This run uses the ASAP7 PDK with modified .lib files. The gates' delay, capacitance and power values were changed, so the results differ from those of the original ASAP7. The other PDK files (.lef, .gds, wire RC) are unchanged.

`config.mk`:
```
export PLATFORM = asap7
export DESIGN_NAME = imem_fetch_ctrl
export DESIGN_NICKNAME = d
export VERILOG_FILES = /design/src/rtl/imem_fetch_pkg.sv /design/src/rtl/ifid_reg.sv /design/src/rtl/imem_fetch_ctrl.sv
export SDC_FILE = /design/constraint.sdc
export NUM_CORES = 1
export LEC_CHECK = 0
export BUFFER_PORTS_ARGS = -buffer_cell BUFx3_ASAP7_75t_R
export CAP_MARGIN = 40
export CORE_MARGIN = 0.5
export CORE_UTILIZATION = 23
export CORNER = TC
export CTS_CLUSTER_SIZE = 8
export DETAILED_ROUTE_END_ITERATION = 7
export SKIP_LAST_GASP = 1
export SYNTH_ARGS = -nofsm -noshare
export SYNTH_HDL_FRONTEND = slang
export SYNTH_SLANG_ARGS = --single-unit
export TC_NLDM_LIB_FILES = /design/modified/asap7sc7p5t_AO_RVT_TT_nldm_211120.lib /design/modified/asap7sc7p5t_INVBUF_RVT_TT_nldm_220122.lib /design/modified/asap7sc7p5t_OA_RVT_TT_nldm_211120.lib /design/modified/asap7sc7p5t_SIMPLE_RVT_TT_nldm_211120.lib /design/modified/asap7sc7p5t_SEQ_RVT_TT_nldm_220123.lib
```
`constraint.sdc`:
```
# times in ps, capacitances in fF
create_clock -name CLK -period 420 [get_ports CLK]
set_clock_uncertainty 15 [all_clocks]
set_input_delay 63 -clock CLK [delete_from_list [all_inputs] [get_ports CLK]]
set_output_delay 63 -clock CLK [all_outputs]
set_load 0.5 [all_outputs]
```
`src/rtl/imem_fetch_pkg.sv`:
```
// Shared types and defaults for the instruction-fetch sequencer.
package imem_fetch_pkg;

  typedef enum logic [0:0] {
    ST_RUN  = 1'b0,
    ST_HALT = 1'b1
  } fetch_state_e;

  localparam int unsigned DEFAULT_RESET_PC = 0;

endpackage

```
`src/rtl/ifid_reg.sv`:
```
// IF/ID pipeline register: load captures a fetched word, squash only clears
// the valid bit, neither asserted holds everything.
module ifid_reg #(
  parameter int unsigned DWL = 32,
  parameter int unsigned AWL = 5
) (
  input  logic           clk,
  input  logic           rst,
  input  logic           load,
  input  logic           squash,
  input  logic [DWL-1:0] instr_in,
  input  logic [AWL-1:0] pc_in,
  output logic [DWL-1:0] instr,
  output logic [AWL-1:0] pc,
  output logic           valid
);

  logic [DWL-1:0] instr_q, instr_d;
  logic [AWL-1:0] pc_q, pc_d;
  logic           valid_q, valid_d;

  always_comb begin
    instr_d = instr_q;
    pc_d    = pc_q;
    valid_d = valid_q;
    if (squash) begin
      valid_d = 1'b0;
    end else if (load) begin
      instr_d = instr_in;
      pc_d    = pc_in;
      valid_d = 1'b1;
    end
  end

  always_ff @(posedge clk) begin
    if (rst) begin
      instr_q <= '0;
      pc_q    <= '0;
      valid_q <= 1'b0;
    end else begin
      instr_q <= instr_d;
      pc_q    <= pc_d;
      valid_q <= valid_d;
    end
  end

  assign instr = instr_q;
  assign pc    = pc_q;
  assign valid = valid_q;

endmodule

```
`src/rtl/imem_fetch_ctrl.sv`:
```
// Fetch sequencer: owns the PC, feeds IF/ID, and shares the imem port with a
// debugger while halted.
module imem_fetch_ctrl
  import imem_fetch_pkg::*;
#(
  parameter int unsigned    DWL      = 32,
  parameter int unsigned    AWL      = 5,
  parameter logic [AWL-1:0] RESET_PC = AWL'(DEFAULT_RESET_PC)
) (
  input  logic           CLK,
  input  logic           RST,
  output logic [AWL-1:0] IMA,
  input  logic [DWL-1:0] IMRD,
  input  logic           STALL,
  input  logic           FLUSH,
  input  logic           REDIR,
  input  logic [AWL-1:0] REDIR_PC,
  input  logic           HALT_REQ,
  input  logic           RESUME,
  input  logic           DBG_REQ,
  input  logic [AWL-1:0] DBG_ADDR,
  output logic           DBG_ACK,
  output logic [DWL-1:0] DBG_DATA,
  output logic [DWL-1:0] IFID_INSTR,
  output logic [AWL-1:0] IFID_PC,
  output logic           IFID_VALID,
  output logic           HALTED,
  output logic [31:0]    FETCH_CNT
);

  fetch_state_e   state_q, state_d;
  logic [AWL-1:0] pc_q, pc_d;
  logic [31:0]    cnt_q, cnt_d;
  logic           ack_q, ack_d;
  logic [DWL-1:0] data_q, data_d;
  logic           ifid_load, ifid_squash;
  logic           in_halt;

  assign in_halt = (state_q == ST_HALT);
  assign IMA     = (in_halt && DBG_REQ) ? DBG_ADDR : pc_q;

  always_comb begin
    state_d     = state_q;
    pc_d        = pc_q;
    cnt_d       = cnt_q;
    ack_d       = 1'b0;
    data_d      = data_q;
    ifid_load   = 1'b0;
    ifid_squash = 1'b0;
    if (!in_halt) begin
      if (REDIR) begin
        pc_d        = REDIR_PC;
        ifid_squash = 1'b1;
      end else if (FLUSH) begin
        ifid_squash = 1'b1;
      end else if (!STALL) begin
        pc_d      = pc_q + AWL'(1);
        ifid_load = 1'b1;
      end
      // A halt keeps the PC step chosen above but discards the word fetched
      // on this edge, so it is neither loaded nor counted.
      if (HALT_REQ) begin
        state_d     = ST_HALT;
        ifid_load   = 1'b0;
        ifid_squash = 1'b1;
      end
      if (ifid_load) begin
        cnt_d = cnt_q + 32'd1;
      end
    end else begin
      ack_d = DBG_REQ;
      if (DBG_REQ) begin
        data_d = IMRD;
      end
      if (RESUME) begin
        state_d = ST_RUN;
      end
    end
  end

  always_ff @(posedge CLK) begin
    if (RST) begin
      state_q <= ST_RUN;
      pc_q    <= RESET_PC;
      cnt_q   <= '0;
      ack_q   <= 1'b0;
      data_q  <= '0;
    end else begin
      state_q <= state_d;
      pc_q    <= pc_d;
      cnt_q   <= cnt_d;
      ack_q   <= ack_d;
      data_q  <= data_d;
    end
  end

  ifid_reg #(
    .DWL (DWL),
    .AWL (AWL)
  ) u_ifid_reg (
    .clk      (CLK),
    .rst      (RST),
    .load     (ifid_load),
    .squash   (ifid_squash),
    .instr_in (IMRD),
    .pc_in    (pc_q),
    .instr    (IFID_INSTR),
    .pc       (IFID_PC),
    .valid    (IFID_VALID)
  );

  assign DBG_ACK   = ack_q;
  assign DBG_DATA  = data_q;
  assign HALTED    = in_halt;
  assign FETCH_CNT = cnt_q;

endmodule

```
`asap7_excerpts/config.mk`:
```
# Some lines of asap7/config.mk
# The design's config.mk overrides what is set with ?=.
export DONT_USE_CELLS          = *x1p*_ASAP7* *xp*_ASAP7*
export DONT_USE_CELLS          += SDF* ICG*
export PLACE_DENSITY ?= 0.60
export MIN_ROUTING_LAYER       ?= M2
export MIN_CLK_ROUTING_LAYER   ?= M4
export MAX_ROUTING_LAYER       ?= M7
```
`asap7_excerpts/tech.lef`:
```
# Some lines of asap7/lef/asap7_tech_1x_201209.lef
LAYER M2
  TYPE ROUTING ;
  DIRECTION HORIZONTAL ;
  WIDTH 0.018 ;
  PITCH 0.045 0.036 ;
END M2
LAYER M3
  TYPE ROUTING ;
  DIRECTION VERTICAL ;
  PITCH 0.036 ;
  WIDTH 0.018 ;
END M3
LAYER M4
  TYPE ROUTING ;
  DIRECTION HORIZONTAL ;
  PITCH 0.048 ;
  WIDTH 0.024 ;
END M4
LAYER M5
  TYPE ROUTING ;
  DIRECTION VERTICAL ;
  PITCH 0.048 ;
  WIDTH 0.024 ;
END M5
LAYER M6
  TYPE ROUTING ;
  DIRECTION HORIZONTAL ;
  PITCH 0.064 ;
  WIDTH 0.032 ;
END M6
LAYER M7
  TYPE ROUTING ;
  DIRECTION VERTICAL ;
  PITCH 0.064 ;
  WIDTH 0.032 ;
  TYPE ROUTING ;
  DIRECTION VERTICAL ;
END M7
# Some lines of asap7/lef/asap7sc7p5t_28_R_1x_220121a.lef
SITE asap7sc7p5t
  CLASS CORE ;
  SIZE 0.054 BY 0.270 ;
END asap7sc7p5t
```
`asap7_excerpts/setRC.tcl`:
```
# Some lines of asap7/setRC.tcl
# kohm/um and fF/um, for estimates until the routed wires are extracted.
set_layer_rc -layer M2 -resistance 4.62311E-02 -capacitance 1.84542E-01
set_layer_rc -layer M3 -resistance 3.63251E-02 -capacitance 1.53955E-01
set_layer_rc -layer M4 -resistance 2.03083E-02 -capacitance 1.89434E-01
set_layer_rc -layer M5 -resistance 1.93005E-02 -capacitance 1.71593E-01
set_layer_rc -layer M6 -resistance 1.18619E-02 -capacitance 1.76146E-01
set_layer_rc -layer M7 -resistance 1.25311E-02 -capacitance 1.47030E-01
set_wire_rc -signal -resistance 3.23151E-02 -capacitance 1.73323E-01
set_wire_rc -clock -resistance 5.13971E-02 -capacitance 1.44549E-01
```
`asap7_excerpts/modified/cells.lib`:
```
/* modified .lib (not the original values) */
/* Excerpt of the modified library that the flow read. Cells: for some kinds of gate, the type with
   the most instances after synthesis of the first run. It also covers part of the worst setup path
   after synthesis of the first run. Some of that path's arcs have their delay table, with only the
   index points near the path's slews and loads. Of an arc's conditions, only those that set its
   delay on the path are kept. The other tables are samples, cut to their first index points. Units
   and nominal conditions, the same in each file, are given once. Everything else is left out. */
/* /design/modified/asap7sc7p5t_AO_RVT_TT_nldm_211120.lib (modified) */
library (asap7sc7p5t_AO_RVT_TT_nldm_211120) {
  delay_model : table_lookup;
  capacitive_load_unit (1,ff);
  leakage_power_unit : "1pW";
  time_unit : "1ps";
  voltage_unit : "1V";
  input_threshold_pct_fall : 50;
  input_threshold_pct_rise : 50;
  nom_voltage : 0.7;
  output_threshold_pct_fall : 50;
  output_threshold_pct_rise : 50;
  slew_lower_threshold_pct_fall : 10;
  slew_lower_threshold_pct_rise : 10;
  slew_upper_threshold_pct_fall : 90;
  slew_upper_threshold_pct_rise : 90;
  lu_table_template (delay_template_7x7_x1) {
    variable_1 : input_net_transition;
    variable_2 : total_output_net_capacitance;
  }
  cell (AO21x1_ASAP7_75t_R) {
    area : 0.08748;
    leakage_power () {
      value : 257.226;
    }
    pin (Y) {
      direction : output;
      function : "(A1 * A2) + (B)";
      timing () {
        related_pin : "A1";
        timing_sense : positive_unate;
        timing_type : combinational;
        cell_rise (delay_template_7x7_x1) {
          index_1 ("5, 10");
          index_2 ("0.72, 1.44");
          values ( \
            "9.59224, 11.475", \
            "10.2296, 12.1114" \
          );
        }
      }
    }
    pin (A1) {
      direction : input;
      capacitance : 0.517103;
    }
    pin (A2) {
      direction : input;
      capacitance : 0.530119;
    }
    pin (B) {
      direction : input;
      capacitance : 0.530785;
    }
  }
}
/* /design/modified/asap7sc7p5t_INVBUF_RVT_TT_nldm_220122.lib (modified) */
library (asap7sc7p5t_INVBUF_RVT_TT_nldm_211120) {
  lu_table_template (delay_template_7x7_x1) {
    variable_1 : input_net_transition;
    variable_2 : total_output_net_capacitance;
  }
  power_lut_template (power_template_7x7_x1) {
    variable_1 : input_transition_time;
    variable_2 : total_output_net_capacitance;
  }
  cell (BUFx2_ASAP7_75t_R) {
    area : 0.0729;
    leakage_power () {
      value : 357.436;
    }
    pin (Y) {
      direction : output;
      function : "A";
    }
    pin (A) {
      direction : input;
      capacitance : 0.534279;
    }
  }
  cell (BUFx3_ASAP7_75t_R) {
    area : 0.08748;
    pin (Y) {
      direction : output;
      function : "A";
      timing () {
        related_pin : "A";
        timing_sense : positive_unate;
        timing_type : combinational;
        cell_fall (delay_template_7x7_x1) {
          index_1 ("10, 20");
          index_2 ("2.88, 5.76, 11.52");
          values ( \
            "12.5455, 14.8374, 18.9077", \
            "14.7842, 17.0634, 21.0304" \
          );
        }
      }
    }
    pin (A) {
      direction : input;
      capacitance : 0.62959;
    }
  }
  cell (INVx1_ASAP7_75t_R) {
    area : 0.04374;
    leakage_power () {
      value : 65.9949;
    }
    pin (Y) {
      direction : output;
      function : "!A";
      timing () {
        related_pin : "A";
        timing_sense : negative_unate;
        timing_type : combinational;
        cell_rise (delay_template_7x7_x1) {
          index_1 ("5, 10");
          index_2 ("0.72, 1.44, 2.88");
          values ( \
            "5.45665, 7.77459, 12.3046", \
            "6.87249, 9.17656, 13.6772" \
          );
        }
      }
      internal_power () {
        related_pin : "A";
        rise_power (power_template_7x7_x1) {
          index_1 ("5, 10, 20");
          index_2 ("0.72, 1.44, 2.88");
          values ( \
            "0.086319, 0.0885775, 0.0901033", \
            "0.0825283, 0.084659, 0.0853115", \
            "0.0811991, 0.082546, 0.0852234" \
          );
        }
      }
    }
    pin (A) {
      direction : input;
      capacitance : 0.669522;
    }
  }
}
/* /design/modified/asap7sc7p5t_OA_RVT_TT_nldm_211120.lib (modified) */
library (asap7sc7p5t_OA_RVT_TT_nldm_211120) {
  lu_table_template (delay_template_7x7_x1) {
    variable_1 : input_net_transition;
    variable_2 : total_output_net_capacitance;
  }
  power_lut_template (power_template_7x7_x1) {
    variable_1 : input_transition_time;
    variable_2 : total_output_net_capacitance;
  }
  cell (OA211x2_ASAP7_75t_R) {
    area : 0.11664;
    leakage_power () {
      value : 305.801;
    }
    pin (Y) {
      direction : output;
      function : "(A1 * B * C) + (A2 * B * C)";
      internal_power () {
        related_pin : "C";
        when : "(!A1 * A2 * B)";
        rise_power (power_template_7x7_x1) {
          index_1 ("5, 10, 20");
          index_2 ("1.44, 2.88, 5.76");
          values ( \
            "0.184276, 0.190328, 0.198062", \
            "0.182345, 0.188535, 0.1968", \
            "0.180971, 0.186685, 0.194453" \
          );
        }
      }
    }
    pin (A1) {
      direction : input;
      capacitance : 0.53202;
    }
    pin (A2) {
      direction : input;
      capacitance : 0.56343;
    }
    pin (B) {
      direction : input;
      capacitance : 0.429255;
    }
    pin (C) {
      direction : input;
      capacitance : 0.440855;
    }
  }
  cell (OAI21x1_ASAP7_75t_R) {
    area : 0.11664;
    pin (Y) {
      direction : output;
      function : "(!A1 * !A2) + (!B)";
      timing () {
        related_pin : "B";
        timing_sense : negative_unate;
        timing_type : combinational;
        when : "(!A1 * A2)";
        cell_rise (delay_template_7x7_x1) {
          index_1 ("10, 20");
          index_2 ("0.72, 1.44, 2.88");
          values ( \
            "7.29843, 8.85636, 11.6556", \
            "9.65798, 11.7854, 15.2528" \
          );
        }
      }
    }
    pin (A1) {
      direction : input;
      capacitance : 1.21252;
    }
    pin (A2) {
      direction : input;
      capacitance : 1.03822;
    }
    pin (B) {
      direction : input;
      capacitance : 1.36325;
    }
  }
}
/* /design/modified/asap7sc7p5t_SIMPLE_RVT_TT_nldm_211120.lib (modified) */
library (asap7sc7p5t_SIMPLE_RVT_TT_nldm_211120) {
  lu_table_template (delay_template_7x7_x1) {
    variable_1 : input_net_transition;
    variable_2 : total_output_net_capacitance;
  }
  cell (AND2x2_ASAP7_75t_R) {
    area : 0.08748;
    leakage_power () {
      value : 263.623;
    }
    pin (Y) {
      direction : output;
      function : "(A * B)";
      timing () {
        related_pin : "A";
        timing_sense : positive_unate;
        timing_type : combinational;
        cell_rise (delay_template_7x7_x1) {
          index_1 ("5, 10, 20");
          index_2 ("1.44, 2.88");
          values ( \
            "18.0519, 21.3806", \
            "19.1771, 22.4958", \
            "21.3217, 24.6347" \
          );
        }
      }
    }
    pin (A) {
      direction : input;
      capacitance : 0.454326;
    }
    pin (B) {
      direction : input;
      capacitance : 0.494743;
    }
  }
  cell (NAND2x1_ASAP7_75t_R) {
    area : 0.08748;
    leakage_power () {
      value : 206.192;
    }
    pin (Y) {
      direction : output;
      function : "(!A) + (!B)";
      timing () {
        related_pin : "A";
        timing_sense : negative_unate;
        timing_type : combinational;
        cell_rise (delay_template_7x7_x1) {
          index_1 ("5, 10, 20");
          index_2 ("0.72, 1.44");
          values ( \
            "7.26397, 9.33891", \
            "8.46475, 10.6078", \
            "11.0255, 13.1281" \
          );
        }
      }
    }
    pin (A) {
      direction : input;
      capacitance : 0.81195;
    }
    pin (B) {
      direction : input;
      capacitance : 0.812071;
    }
  }
  cell (NOR2x1_ASAP7_75t_R) {
    area : 0.08748;
    leakage_power () {
      value : 131.3;
    }
    pin (Y) {
      direction : output;
      function : "(!A * !B)";
      timing () {
        related_pin : "A";
        timing_sense : negative_unate;
        timing_type : combinational;
        cell_rise (delay_template_7x7_x1) {
          index_1 ("5, 10");
          index_2 ("0.72, 1.44");
          values ( \
            "5.88756, 7.66735", \
            "6.84139, 8.63524" \
          );
        }
      }
    }
    pin (A) {
      direction : input;
      capacitance : 0.831129;
    }
    pin (B) {
      direction : input;
      capacitance : 0.844259;
    }
  }
  cell (OR2x2_ASAP7_75t_R) {
    area : 0.08748;
    leakage_power () {
      value : 271.837;
    }
    pin (Y) {
      direction : output;
      function : "(A) + (B)";
    }
    pin (A) {
      direction : input;
      capacitance : 0.496583;
    }
    pin (B) {
      direction : input;
      capacitance : 0.510349;
    }
  }
  cell (OR3x1_ASAP7_75t_R) {
    area : 0.08748;
    pin (Y) {
      direction : output;
      function : "(A) + (B) + (C)";
      timing () {
        related_pin : "C";
        timing_sense : positive_unate;
        timing_type : combinational;
        cell_fall (delay_template_7x7_x1) {
          index_1 ("5, 10");
          index_2 ("2.88, 5.76");
          values ( \
            "30.3566, 38.6937", \
            "31.283, 39.5956" \
          );
        }
      }
    }
    pin (A) {
      direction : input;
      capacitance : 0.579679;
    }
    pin (B) {
      direction : input;
      capacitance : 0.542001;
    }
    pin (C) {
      direction : input;
      capacitance : 0.542281;
    }
  }
  cell (OR4x1_ASAP7_75t_R) {
    area : 0.10206;
    pin (Y) {
      direction : output;
      function : "(A) + (B) + (C) + (D)";
      timing () {
        related_pin : "D";
        timing_sense : positive_unate;
        timing_type : combinational;
        cell_fall (delay_template_7x7_x1) {
          index_1 ("10, 20, 40, 80");
          index_2 ("0.72, 1.44");
          values ( \
            "30.5245, 33.8117", \
            "32.0347, 35.3388", \
            "34.7986, 38.093", \
            "38.7651, 42.1625" \
          );
        }
      }
    }
    pin (A) {
      direction : input;
      capacitance : 0.584252;
    }
    pin (B) {
      direction : input;
      capacitance : 0.540818;
    }
    pin (C) {
      direction : input;
      capacitance : 0.536821;
    }
    pin (D) {
      direction : input;
      capacitance : 0.555887;
    }
  }
  cell (OR4x2_ASAP7_75t_R) {
    area : 0.11664;
    pin (Y) {
      direction : output;
      function : "(A) + (B) + (C) + (D)";
      timing () {
        related_pin : "D";
        timing_sense : positive_unate;
        timing_type : combinational;
        cell_fall (delay_template_7x7_x1) {
          index_1 ("5, 10, 20");
          index_2 ("1.44, 2.88, 5.76");
          values ( \
            "36.798, 40.6135, 46.6106", \
            "37.6524, 41.4732, 47.4751", \
            "39.1604, 42.9691, 48.9824" \
          );
        }
      }
    }
    pin (A) {
      direction : input;
      capacitance : 0.582367;
    }
    pin (B) {
      direction : input;
      capacitance : 0.540545;
    }
    pin (C) {
      direction : input;
      capacitance : 0.537358;
    }
    pin (D) {
      direction : input;
      capacitance : 0.554423;
    }
  }
  cell (OR5x1_ASAP7_75t_R) {
    area : 0.11664;
    pin (Y) {
      direction : output;
      function : "(A) + (B) + (C) + (D) + (E)";
      timing () {
        related_pin : "C";
        timing_sense : positive_unate;
        timing_type : combinational;
        cell_fall (delay_template_7x7_x1) {
          index_1 ("20, 40, 80");
          index_2 ("0.72, 1.44, 2.88");
          values ( \
            "37.3911, 41.066, 46.9611", \
            "40.5181, 44.2126, 50.0893", \
            "45.6849, 49.4938, 55.5479" \
          );
        }
      }
    }
    pin (A) {
      direction : input;
      capacitance : 0.506328;
    }
    pin (B) {
      direction : input;
      capacitance : 0.460274;
    }
    pin (C) {
      direction : input;
      capacitance : 0.458646;
    }
    pin (D) {
      direction : input;
      capacitance : 0.459263;
    }
    pin (E) {
      direction : input;
      capacitance : 0.495825;
    }
  }
  cell (XNOR2x2_ASAP7_75t_R) {
    area : 0.16038;
    leakage_power () {
      value : 598.439;
    }
    pin (Y) {
      direction : output;
      function : "(A * B) + (!A * !B)";
      timing () {
        related_pin : "A";
        timing_sense : positive_unate;
        timing_type : combinational;
        when : "B";
        cell_rise (delay_template_7x7_x1) {
          index_1 ("5, 10");
          index_2 ("1.44, 2.88");
          values ( \
            "14.7471, 17.2359", \
            "15.5247, 18.0131" \
          );
        }
      }
    }
    pin (A) {
      direction : input;
      capacitance : 0.748944;
    }
    pin (B) {
      direction : input;
      capacitance : 0.724068;
    }
  }
}
/* /design/modified/asap7sc7p5t_SEQ_RVT_TT_nldm_220123.lib (modified) */
library (asap7sc7p5t_SEQ_RVT_TT_nldm_220123) {
  lu_table_template (delay_template_7x7) {
    variable_1 : input_net_transition;
    variable_2 : total_output_net_capacitance;
  }
  power_lut_template (passive_power_template_7x1) {
    variable_1 : input_transition_time;
  }
  cell (DFFHQNx1_ASAP7_75t_R) {
    area : 0.2916;
    leakage_power () {
      value : 434.203;
    }
    pin (QN) {
      direction : output;
      function : "IQN";
      timing () {
        related_pin : "CLK";
        timing_sense : non_unate;
        timing_type : rising_edge;
        cell_rise (delay_template_7x7) {
          index_1 ("5, 10");
          index_2 ("0.72, 1.44, 2.88");
          values ( \
            "27.6625, 30.5375, 35.22", \
            "28.6807, 31.5589, 36.2424" \
          );
        }
      }
    }
    pin (CLK) {
      direction : input;
      capacitance : 0.375041;
      internal_power () {
        when : "(!D * !QN)";
        fall_power (passive_power_template_7x1) {
          index_1 ("5, 10, 20");
          values ( \
            "0.350041, 0.347947, 0.344349" \
          );
        }
      }
    }
    pin (D) {
      direction : input;
      capacitance : 0.441469;
    }
    ff (IQN,IQNN) {
      clocked_on : "CLK";
      next_state : "!D";
    }
  }
}
```
(results with the modified .lib)
### Use of the excerpt's cells after synthesis of the first run

Cells by type:

| cell type | number | area of all instances (um2) |
|---|---|---|
| INVx1 | 115 | 5.030 |
| DFFHQNx1 | 109 | 31.784 |
| OA211x2 | 70 | 8.165 |
| OR2x2 | 45 | 3.937 |
| AO21x1 | 43 | 3.762 |
| BUFx2 | 34 | 2.479 |
| AND2x2 | 21 | 1.837 |
| XNOR2x2 | 20 | 3.208 |
| OR3x1 | 19 | 1.662 |
| OR4x1 | 18 | 1.837 |
| OAI21x1 | 12 | 1.400 |
| OR5x1 | 12 | 1.400 |
| NAND2x1 | 9 | 0.787 |
| NOR2x1 | 7 | 0.612 |
| OR4x2 | 2 | 0.233 |
| BUFx3 | 1 | 0.087 |
| types not in the excerpt (8) | 28 | 2.974 |
| all cells | 565 | 71.194 |

### Slew, load and delay along the worst setup path after synthesis of the first run

Ideal clock, no wire load.

| launch | value |
|---|---|
| path kind | input-to-reg |
| input arrival | 63.0 ps |

Arc by arc:

| cell type | pins | transitions | slew at the input (ps) | fanout | load (fF) | cell delay (ps) | output arrival (ps) |
|---|---|---|---|---|---|---|---|
| OR3x1 | C to Y | fall to fall | 0.0 | 6 | 3.40 | 30.9 | 93.9 |
| OR5x1 | C to Y | fall to fall | 23.8 | 1 | 0.63 | 37.5 | 131.5 |
| BUFx3 | A to Y | fall to fall | 12.6 | 8 | 5.04 | 14.8 | 146.3 |
| OR4x2 | D to Y | fall to fall | 9.7 | 5 | 3.77 | 43.3 | 189.6 |
| OR4x1 | D to Y | fall to fall | 20.8 | 1 | 1.36 | 35.1 | 224.7 |
| OAI21x1 | B to Y | fall to rise | 15.1 | 1 | 0.44 | 7.8 | 232.5 |

| end of the path | value |
|---|---|
| data arrival time | 232.5 ps |
| required time | 393.0 ps |
| slack | 160.5 ps |

(results with the modified .lib)
==> results of run 1 <==
==> path summary, 6_finish.rpt <==
path | from | slack [ps] | depth (start not counted) | to
worst max-delay path | HALTED$_SDFF_PP0_ | 126 | 6 | IMA[2]
worst max register to register | FETCH_CNT[3]$_SDFFE_PP0P_ | 158 | 5 | FETCH_CNT[30]$_SDFFE_PP0P_
worst min-delay path | RST | 22 | 2 | pc_q[4]$_SDFFE_PP0P_
worst min register to register | pc_q[4]$_SDFFE_PP0P_ | 27 | 2 | pc_q[4]$_SDFFE_PP0P_
==> Yosys cell counts, drive strengths merged, types with 3 or more instances <==
cell type  instances  area [µm²]
INV              115        5.03
DFFHQN           109        31.8
OA211             70        8.16
OR2               46        4.05
AO21              43        3.76
BUF               35        2.57
AND2              21        1.84
OR4               20        2.07
XNOR2             20        3.21
OR3               19        1.66
AND3              14        1.22
OAI21             12        1.40
OR5               12        1.40
NAND2             10       0.933
NOR2               7       0.612
AO221              3       0.437
AO22               3       0.394
OA21               3       0.306
==> cells in the final DEF, fill, tap and decap left out <==
master,count
OA21x2,3
AO32x1,1
OA211x2,70
AO21x1,43
OAI21x1,12
DFFHQNx1,109
NOR2x1,7
INVx5,3
BUFx3,164
INVx6,2
AOI21x1,2
XNOR2x2,20
OR3x1,19
AND2x2,21
BUFx4,9
BUFx16f,2
NAND2x2,1
OR5x1,12
NAND2x1,9
AO22x1,3
OR4x1,18
INVx2,1
INVx1,114
OR2x4,1
AO221x1,3
OR2x2,45
AND3x1,14
OR4x2,2
==> per-layer routing <==
metal	wire, µm	share of wire (%)	track usage [%]	vias to the layer above
M1	-	-	-	2155
M2	737	43	14.3	2908
M3	765	45	11.0	327
M4	146	8.6	2.06	86
M5	56	3.3	1.56	2
M6	0	0	0	0
M7	0	0	0	-
==> cells by family after synthesis <==
kind of cell              share of synthesized area, %
xor gates and xnor gates                          4.51
buffers and inverters                             10.7
and+or+nand+nor                                   19.4
DFF                                               44.6
AOI/OAI and AO/OA                                 20.8
==> flip-flops by register name, indices dropped and copies added (netlist names) <==
register / cells
FETCH_CNT: 32
HALTED: 1
DBG_ACK: 1
DBG_DATA: 32
u_ifid_reg.instr: 32
pc_q: 5
u_ifid_reg.pc: 5
u_ifid_reg.valid: 1
==> cell type report <==
cell class              count  area (µm²)
fillers                  1404         219
multi-input cells         306        31.8
flip-flops and latches    109        31.8
repair buffers            164        14.3
inverters                 115        5.04
well taps                 130        3.79
clock buffers              11        1.56
clock inverters             5       0.539
==> power breakdown <==
group,switching (mW),internal [mW]
combinational,0.0334,0.0320
clock,0.105,0.0521
sequential,0.00424,0.196
==> stage by stage <==
stage / cells / instance area [µm²] / hold WS, ps / power, mW / util, %
finish: 840 / 88.9 / 22.0 / 0.422 / 28.9
global route: 840 / 88.9 / 19.8 / 0.439 / 28.9
CTS: 840 / 88.9 / 19.8 / 0.427 / 28.9
detailed placement: 824 / 86.8 / 27.3 / 0.274 / 28.2
global placement: 824 / 86.8 / 27.1 / 0.274 / 28.2
floorplan: 565 / 71.2 / 24.1 / 0.247 / -
==> critical path: cells and delay by family (launching register included) <==
kind	cells	cell delay [ps]
compound gates	1	32
buf+inv	4	79
flops	1	40
simple gates	1	17
==> results.md, run 1 <==
- GPL Wtd Cong: 0.536
- MaxCap Viol Count: 0
- Number of antenna diodes: 0
- Least-Margin Pin Slew: 108 ps
- FMAX: 3400 MHz
- Pre-CTS WS: 117 ps
- Setup_tns: 0 ps
- Critical path type: reg2out
- Crit path cell chain: INVx1, BUFx3, NAND2x1, BUFx3, OA21x2, BUFx3
- Full die area: 346 µm²
- Vias post-DR: 5,478
- Syn Nets: 615
- Worst VDD drop: 1.17 mV
- 1st-pass router iterations: 4
- Required time of the critical path: 342 ps
- Vias/cell: 6.52
- Element type at the critical path start: flop
- Relative slew slack: 66.3%
- Post-CTS Resized: 0
- Initial Util: 23.1%
- Minimum clock period: 294 ps
- Max Buffers Root-to-Sink: 2
- Total GRT Usage: 5.91%
- Asr flop ratio synth: 0%
- LEAKAGE: 197 nW
- Mean Syn Cell Area: 0.126 µm²
- Status: completed
- HPWL after DPL: 1.18 mm
- Grt total ovfl: 0
- Total core area: 308 µm²
- Post-Syn Area: 71.2 µm²
- TritonCTS buffer count: 9
- Cell count after synthesis: 565
- Vias in the first global route: 4,986
- RSZ-0062 raised after global routing: no
- Die X: 18.6 µm
- Num Clock Sinks: 109
- CTS H-tree depth: 3
- Synth Flop Type: DFFHQNx1
- 1st-iter DRT viols: 100
- Slew Viols, Final: 0
- Antenna Nets Post-Route: 0
- Routed WL: 1.71 mm
- Wire per inst: 2.03 µm
- Top Ports: 159
- Crit. End Element: output port
- Worst path most repeated cell: BUFx3
- CTS tree: built
- Total Nets Final: 755
- Chip height: 18.6 µm
- Share of layout cells above drive strength 1: 48.5%
- Tcrit/Tclk final: 69.9%
- Row count: 65
- CP peak stage delay: 40 ps
- Sequential share of the synthesized area: 44.6%
- Critical path data arrival time: 216 ps
- Final hold vios: 0
- PwrDens: 4750 nW/µm²
- Synth Register Bits: 109
- Port Buf Inserts: 158
- Post-synthesis cell type count: 24
- Worst-path maximum fanout: 43
- DR DRC count: 0
- Root Buffer: BUFx4
- Hold-fix buffers at CTS: 0
- Endpoints failing setup: 0
- Worst Slack Setup Final: 126 ps
- Setup Buffers After CTS: 0
- Hold Crit Class: in2reg
- Largest net degree at the start of global routing: 44
- Layout area overhead: 24.8%
- Synth warn: 1
- Clk Latency, worst-skew pair: 41 ps
- Crit-path slowest cell: DFFHQNx1
- Clk pin slew, worst setup/hold paths: 19 ps
- First-pass GRT wire length: 2.56 mm
Note: power is estimated with default switching activity, not from simulation.
==> inputs of run 2 (changes only) <==
--- a/config.mk
+++ b/config.mk
@@ -5,6 +5,7 @@
 export SDC_FILE = /design/constraint.sdc
 export NUM_CORES = 1
 export LEC_CHECK = 0
+export ABC_AREA = 1
 export BUFFER_PORTS_ARGS = -buffer_cell BUFx3_ASAP7_75t_R
 export CAP_MARGIN = 40
 export CORE_MARGIN = 0.5
==> constraint.sdc (replaced) <==
# times in ps, capacitances in fF
create_clock -name CLK -period 300 [get_ports CLK]
set_clock_uncertainty 15 [all_clocks]
set_input_delay 45 -clock CLK [delete_from_list [all_inputs] [get_ports CLK]]
set_output_delay 45 -clock CLK [all_outputs]
set_load 0.5 [all_outputs]
(results with the modified .lib)
==> run 2 against run 1 <==
Die area is 11% higher. Synthesized cell count rose by 12%. Power rose by 32%. First-iteration DRC count is 34% lower. Critical path depth is the same. Final cell count increased by 10%. Area after synthesis is 12% higher. Flip-flop and latch count unchanged. Global-route usage fell by 0.23 points. Combinational power is 56% higher. Sequential power up 42%.
==> results.md, run 2 <==
- Status: completed
- Element type at the critical path start: flop
- Root Buffer: BUFx4
- Worst reg2reg setup slack: 103 ps (-55 ps)
- Count leader, synth: INVx1
- Dpl cell area: 96.3 µm² (+11%)
- Tcrit/Tclk final: 76.3%
- Crit. End Element: output port
- 1st-iter DRT viols: 66 (-34%)
- FMAX: 4370 MHz
- PwrDens: 5670 nW/µm² (+19%)
- Synth top cells by count: INVx1, DFFHQNx1, OA21x2
- Commonest non-fill, non-tap cells in the layout: BUFx3, INVx1, DFFHQNx1, OA21x2, NOR2x1
- LEAKAGE: 183 nW (-6.9%)
- Largest area contributor in the synthesized netlist: DFFHQNx1
- Top Ports: 159 (unchanged)
- Antenna Nets Post-Route: 0 (unchanged)
- R2r endpoint: FETCH_CNT[14]$_SDFFE_PP0P_
- CP startpoint: HALTED$_SDFF_PP0_
- Wire per inst: 1.90 µm (-6.7%)
- Post-Syn Area: 79.6 µm² (+12%)
- Worst setup endpoint: IMA[0]
- Layout area overhead: 23.0%
- Setup Buffers After CTS: 0 (unchanged)
- Chip height: 19.6 µm (+5.4%)
- Vias/cell: 6.00 (-8.0%)
- Number of antenna diodes: 0 (unchanged)
- TritonCTS buffer count: 9 (unchanged)
- Initial Util: 23.4% (+0.29 points)
- Critical path data arrival time: 169 ps (-47 ps)
- GPL Wtd Cong: 0.529 (-1.3%)
- Share of layout cells above drive strength 1: 34.6% (-14 points)
- FF-to-FF path depth: 8 (+3)
- Synth Flop Type: DFFHQNx1
- Grt total ovfl: 0 (unchanged)
- WHS: 2.88 ps (-19.1 ps)
- Vias post-DR: 5,551 (+1.3%)
- RSZ-0062 raised after global routing: no
- Routed WL: 1.75 mm (+2.8%)
- Endpoints failing setup: 0 (unchanged)
- Synth warn: 1 (unchanged)
- Total core area: 340 µm² (+10%)
- Cell count after synthesis: 630 (+12%)
- Syn Nets: 680 (+11%)
- MaxCap Viol Count: 0 (unchanged)
- DR DRC count: 0 (unchanged)
- Slew Viols, Final: 0 (unchanged)
- Final hold vios: 0 (unchanged)
- Critical path type: reg2out
- Port Buf Inserts: 158 (unchanged)
- Clk Latency, worst-skew pair: 40 ps (about the same)
- CTS tree: built
- CTS H-tree depth: 3 (unchanged)
- First-pass GRT wire length: 2.75 mm (+7.8%)
- Commonest non-fill, non-tap cell in the layout: BUFx3
- Total GRT Usage: 5.68% (-0.23 points)
- Synth Register Bits: 109 (unchanged)
- Synth top area cells: DFFHQNx1, AOI21x1, OA21x2, INVx1, NOR2x1
- Design area: 97.9 µm² (+10%)
- Full die area: 384 µm² (+11%)
- Setup_tns: 0 ps (unchanged)
- Max Buffers Root-to-Sink: 2 (unchanged)
- Hold Crit Class: in2reg
- M4 Routed Length: 136 µm (-6.8%)
- Worst R2R Start: HALTED$_SDFF_PP0_
- M3 WL post-DR: 823 µm (+7.6%)
- Num Clock Sinks: 109 (unchanged)
- Largest net degree at the start of global routing: 40 (-9.1%)
- Worst-path maximum fanout: 11 (-74%)
- Detailed-routing wirelength on M2: 722 µm (-2.0%)
- 1st-pass router iterations: 2 (-2)
- Asr flop ratio synth: 0% (unchanged)
- Required time of the critical path: 240 ps (-102 ps)
- Row count: 68 (+4.6%)
- Total Nets Final: 834 (+10%)
- FILL cells: 1,587 (+13%)
- Die X: 19.6 µm (+5.4%)
- Minimum clock period: 229 ps
- Worst VDD drop: 1.34 mV (+14%)
- Mean Syn Cell Area: 0.126 µm² (+0.28%)
- Vias in the first global route: 5,366 (+7.6%)
- Clk pin slew, worst setup/hold paths: 20 ps (about the same)
- HPWL after DPL: 1.36 mm (+15%)
- Least-Margin Pin Slew: 99.3 ps (-8.65 ps)
- Relative slew slack: 69.0% (+2.7 points)
- Top-area cell type share of the netlist area: 39.9% (-4.7 points)
- Post-synthesis cell type count: 25 (+4.2%)
- Sequential share of the synthesized area: 39.9% (-4.7 points)
-- run 2: cell types whose count changed after synthesis, moves of 20 or more --
cell,before,now
OA21x2,3,71
NAND2x1,9,35
XNOR2x2,20,0
NOR2x1,7,67
OAI21x1,12,33
AOI21x1,2,64
OR2x2,45,1
OA211x2,70,1
NOR3x1,0,30
-- run 2: report_power, final --
part / total, mW / switching, mW / internal (mW)
Combinational: 0.102 / 0.0544 / 0.0475
Sequential: 0.285 / 0.00919 / 0.276
Clock: 0.168 / 0.122 / 0.0463
-- run 2: cells by family (layout without fill, tap and decap cells) --
logic type	after synthesis	in the layout	synth area share, %
simple gates	155	155	21.6
buf+inv	163	322	10.1
flops	109	109	39.9
compound gates	203	203	28.4
-- run 2: worst min path at each step --
stage                                           start                           endpoint  slack [ps]  depth (start not counted)
floorplan            u_ifid_reg.instr[0]$_SDFFE_PP0P_   u_ifid_reg.instr[0]$_SDFFE_PP0P_          13                          1
global placement     u_ifid_reg.instr[0]$_SDFFE_PP0P_   u_ifid_reg.instr[0]$_SDFFE_PP0P_          14                          1
detailed placement  u_ifid_reg.instr[13]$_SDFFE_PP0P_  u_ifid_reg.instr[13]$_SDFFE_PP0P_          14                          1
CTS                                          IMRD[24]  u_ifid_reg.instr[24]$_SDFFE_PP0P_           1                          3
global route                                 IMRD[24]  u_ifid_reg.instr[24]$_SDFFE_PP0P_         0.1                          3
finish                                       IMRD[24]  u_ifid_reg.instr[24]$_SDFFE_PP0P_           3                          3
-- run 2: what timing repair did --
action | 4_1_cts | 5_1_grt
hold buffers | 3 | 0
resized for setup | 0 | 0
hold endpoints to repair | 3 | 0
-- run 2: routing by layer --
metal,global-route usage [%],vias up,share of wire [%]
M1,-,2293,-
M2,12.5,2900,41
M3,11.2,266,47
M4,2.10,92,7.8
M5,1.96,0,4.1
M6,0,0,0
M7,0,-,0
-- run 2: final cells by class --
cell class                 instances  area (µm²)  area share (%)
multi-input combinational        358        39.8            40.6
sequential                       109        31.8            32.5
timing repair buffer             170        14.9            15.3
inverter                         136        6.02            6.15
tap                              136        3.97            4.05
clock buffer                      11        1.14            1.16
clock inverter                     5       0.262           0.268
-- run 2: worst max-delay path, cell delays in order, from the launching register on --
cell      delay [ps]
DFFHQNx1          43
INVx4             15
NAND2x2            7
INVx1             30
NOR2x1            11
AO21x1            13
BUFx3             10
-- run 2: stage by stage --
step,instances,power (mW),utilization [%],setup WS [ps]
after floorplan,630,0.357,-,122
after global placement,906,0.397,28.3,92.7
after detailed placement,906,0.397,28.3,91.7
after CTS,925,0.563,28.8,68.2
after global routing,925,0.581,28.8,60.1
final,925,0.555,28.8,71.2
==> inputs of run 3 (changes only) <==
==> constraint.sdc (replaced) <==
# times in ps, capacitances in fF
create_clock -name CLK -period 192 [get_ports CLK]
set_clock_uncertainty 15 [all_clocks]
set_input_delay 28.8 -clock CLK [delete_from_list [all_inputs] [get_ports CLK]]
set_output_delay 28.8 -clock CLK [all_outputs]
set_load 0.5 [all_outputs]
(results with the modified .lib)
==> run 3 against run 2 <==
First-iteration DRC count is 21% higher. Final cell count is 9.3% higher. Flip-flop and latch count stayed put. Sequential power is 55% higher. Routed wire length is 2.7% higher. Final area is 7.6% higher. Power is 70% higher. Count of clock-buffer cells in the layout is 1 lower. Core utilization is 2.2 points higher. Die area stayed put.
==> results.md, run 3 (same netlist as run 2, synthesis figures left out) <==
- Critical path type: reg2out
- Worst VDD drop: 2.44 mV (+82%)
- Antenna Nets Post-Route: 0 (unchanged)
- Clk Latency, worst-skew pair: 40 ps (about the same)
- Routed WL: 1.80 mm (+2.7%)
- FF-to-FF path depth: 10 (+2)
- Post-Layout Cell Count: 1,011 (+9.3%)
- Grt total ovfl: 0 (unchanged)
- Layout area overhead: 32.3%
- Status: completed
- CP startpoint: HALTED$_SDFF_PP0_
- Setup_tns: 0 ps (unchanged)
- Clk pin slew, worst setup/hold paths: 19 ps (about the same)
- Root Buffer: BUFx4
- TritonCTS buffer count: 9 (unchanged)
- Slew Viols, Final: 0 (unchanged)
- Number of antenna diodes: 0 (unchanged)
- Max Buffers Root-to-Sink: 2 (unchanged)
- Tcrit/Tclk final: 97.3%
- First-pass GRT wire length: 2.85 mm (+3.3%)
- M2 GRT Util: 13.3% (+0.76 points)
- M3 Usage GRT: 11.3% (+0.11 points)
- Least-Margin Pin Slew: 94.1 ps (-5.24 ps)
- Row count: 68 (unchanged)
- Wire per inst: 1.78 µm (-6.0%)
- Vias in the first global route: 5,699 (+6.2%)
- Num Clock Sinks: 109 (unchanged)
- R2r endpoint: FETCH_CNT[14]$_SDFFE_PP0P_
- Endpoints failing setup: 0 (unchanged)
- Critical path data arrival time: 143 ps (-26 ps)
- Dpl cell area: 97.2 µm² (+1.0%)
- Worst R2R Start: HALTED$_SDFF_PP0_
- Top Ports: 159 (unchanged)
- DR DRC count: 0 (unchanged)
- Share of layout cells above drive strength 1: 41.5% (+6.9 points)
- PwrDens: 8970 nW/µm² (+58%)
- Total Nets Final: 920 (+10%)
- Commonest non-fill, non-tap cells in the layout: BUFx3, INVx1, DFFHQNx1, BUFx2, OA21x2
- Relative slew slack: 70.6% (+1.6 points)
- Commonest non-fill, non-tap cell in the layout: BUFx3
- Total core area: 340 µm² (unchanged)
- Busiest layer in global routing: M2
- Port Buf Inserts: 158 (unchanged)
- RSZ-0062 raised after global routing: yes
- Final hold vios: 0 (unchanged)
- Grt M4 use: 2.23% (+0.13 points)
- Total GRT Usage: 5.78% (+0.10 points)
- LEAKAGE: 207 nW (+13%)
- CTS tree: built
- Largest net degree at the start of global routing: 52 (+30%)
- Required time of the critical path: 148 ps (-92 ps)
- Placed cells: 911 (+0.55%)
- Fin util: 31.0% (+2.2 points)
- MaxCap Viol Count: 0 (unchanged)
- Die X: 19.6 µm (unchanged)
- Chip height: 19.6 µm (unchanged)
- Element type at the critical path start: flop
- Vias post-DR: 5,883 (+6.0%)
- Initial Util: 23.4% (unchanged)
- FMAX: 5350 MHz
- Worst hold start: FLUSH
- Worst-path maximum fanout: 6 (-5)
- Design area: 105 µm² (+7.6%)
- Worst reg2reg setup slack: 10 ps (-93 ps)
- GPL Wtd Cong: 0.527 (-0.42%)
- Full die area: 384 µm² (unchanged)
- Worst setup endpoint: IMA[0]
- Minimum clock period: 187 ps
- 1st-iter DRT viols: 80 (+21%)
- Total power draw: 0.945 mW (+70%)
- FILL cells: 1,583 (-0.25%)
- Vias/cell: 5.82 (-3.0%)
- HPWL after DPL: 1.36 mm (about the same)
- Hold Crit Class: in2reg
- Crit. End Element: output port
- 1st-pass router iterations: 4 (+2)
- CTS H-tree depth: 3 (unchanged)
[run 3: where the power goes]
| part | total (mW) | internal (mW) | switching, mW |
|---|---|---|---|
| clock network | 0.314 | 0.0905 | 0.223 |
| registers | 0.443 | 0.429 | 0.0143 |
| logic | 0.187 | 0.0921 | 0.0951 |
[run 3: how the worst min path moves through the flow]
stage,to,slack (ps),cells past startpoint
6_report,FETCH_CNT[3]$_SDFFE_PP0P_,6,4
5_1_grt,u_ifid_reg.instr[22]$_SDFFE_PP0P_,4,5
4_1_cts,FETCH_CNT[0]$_SDFFE_PP0P_,5,4
3_5_place_dp,u_ifid_reg.instr[5]$_SDFFE_PP0P_,14,1
3_3_place_gp,u_ifid_reg.instr[0]$_SDFFE_PP0P_,14,1
2_1_floorplan,u_ifid_reg.instr[0]$_SDFFE_PP0P_,13,1
[run 3: routing by layer]
layer	up-vias	routed length, µm
M6	0	0
M1	2465	-
M4	89	150
M5	0	56
M2	3051	743
M3	278	850
M7	-	0
[run 3: per-stage QoR]
stage               hold slack (ps)  worst slack (ps)
floorplan                      13.2              30.6
global placement               13.8              19.7
detailed placement             14.1              19.3
CTS                            4.68              4.94
global route                   3.76             -1.17
finish                         5.75              5.12
[run 3: repair_timing]
| item | CTS | global route |
|---|---|---|
| hold buffers | 78 | 0 |
| pin swaps | 1 | 1 |
| setup buffers | 3 | 2 |
| gates cloned | 0 | 1 |
| setup endpoints to repair | 5 | 5 |
| hold endpoints to repair | 37 | 0 |
| gates resized for setup | 2 | 0 |
[run 3: final cells by class]
class	instances	area [µm²]	area share, %
well taps	136	3.97	3.77
clock inverters	6	0.554	0.526
multi-input cells	358	39.8	37.8
inverters	136	6.04	5.73
repair buffers	256	21.9	20.8
clock buffers	10	1.24	1.18
flip-flops and latches	109	31.8	30.2
[run 3: worst max-delay path, stage by stage (launching register included)]
cell and delay, ps:
DFFHQNx1 38, INVx4 9, NAND2x2 7, INVx2 8
BUFx6f 12, NOR2x1 5, AO21x1 13, BUFx3 10
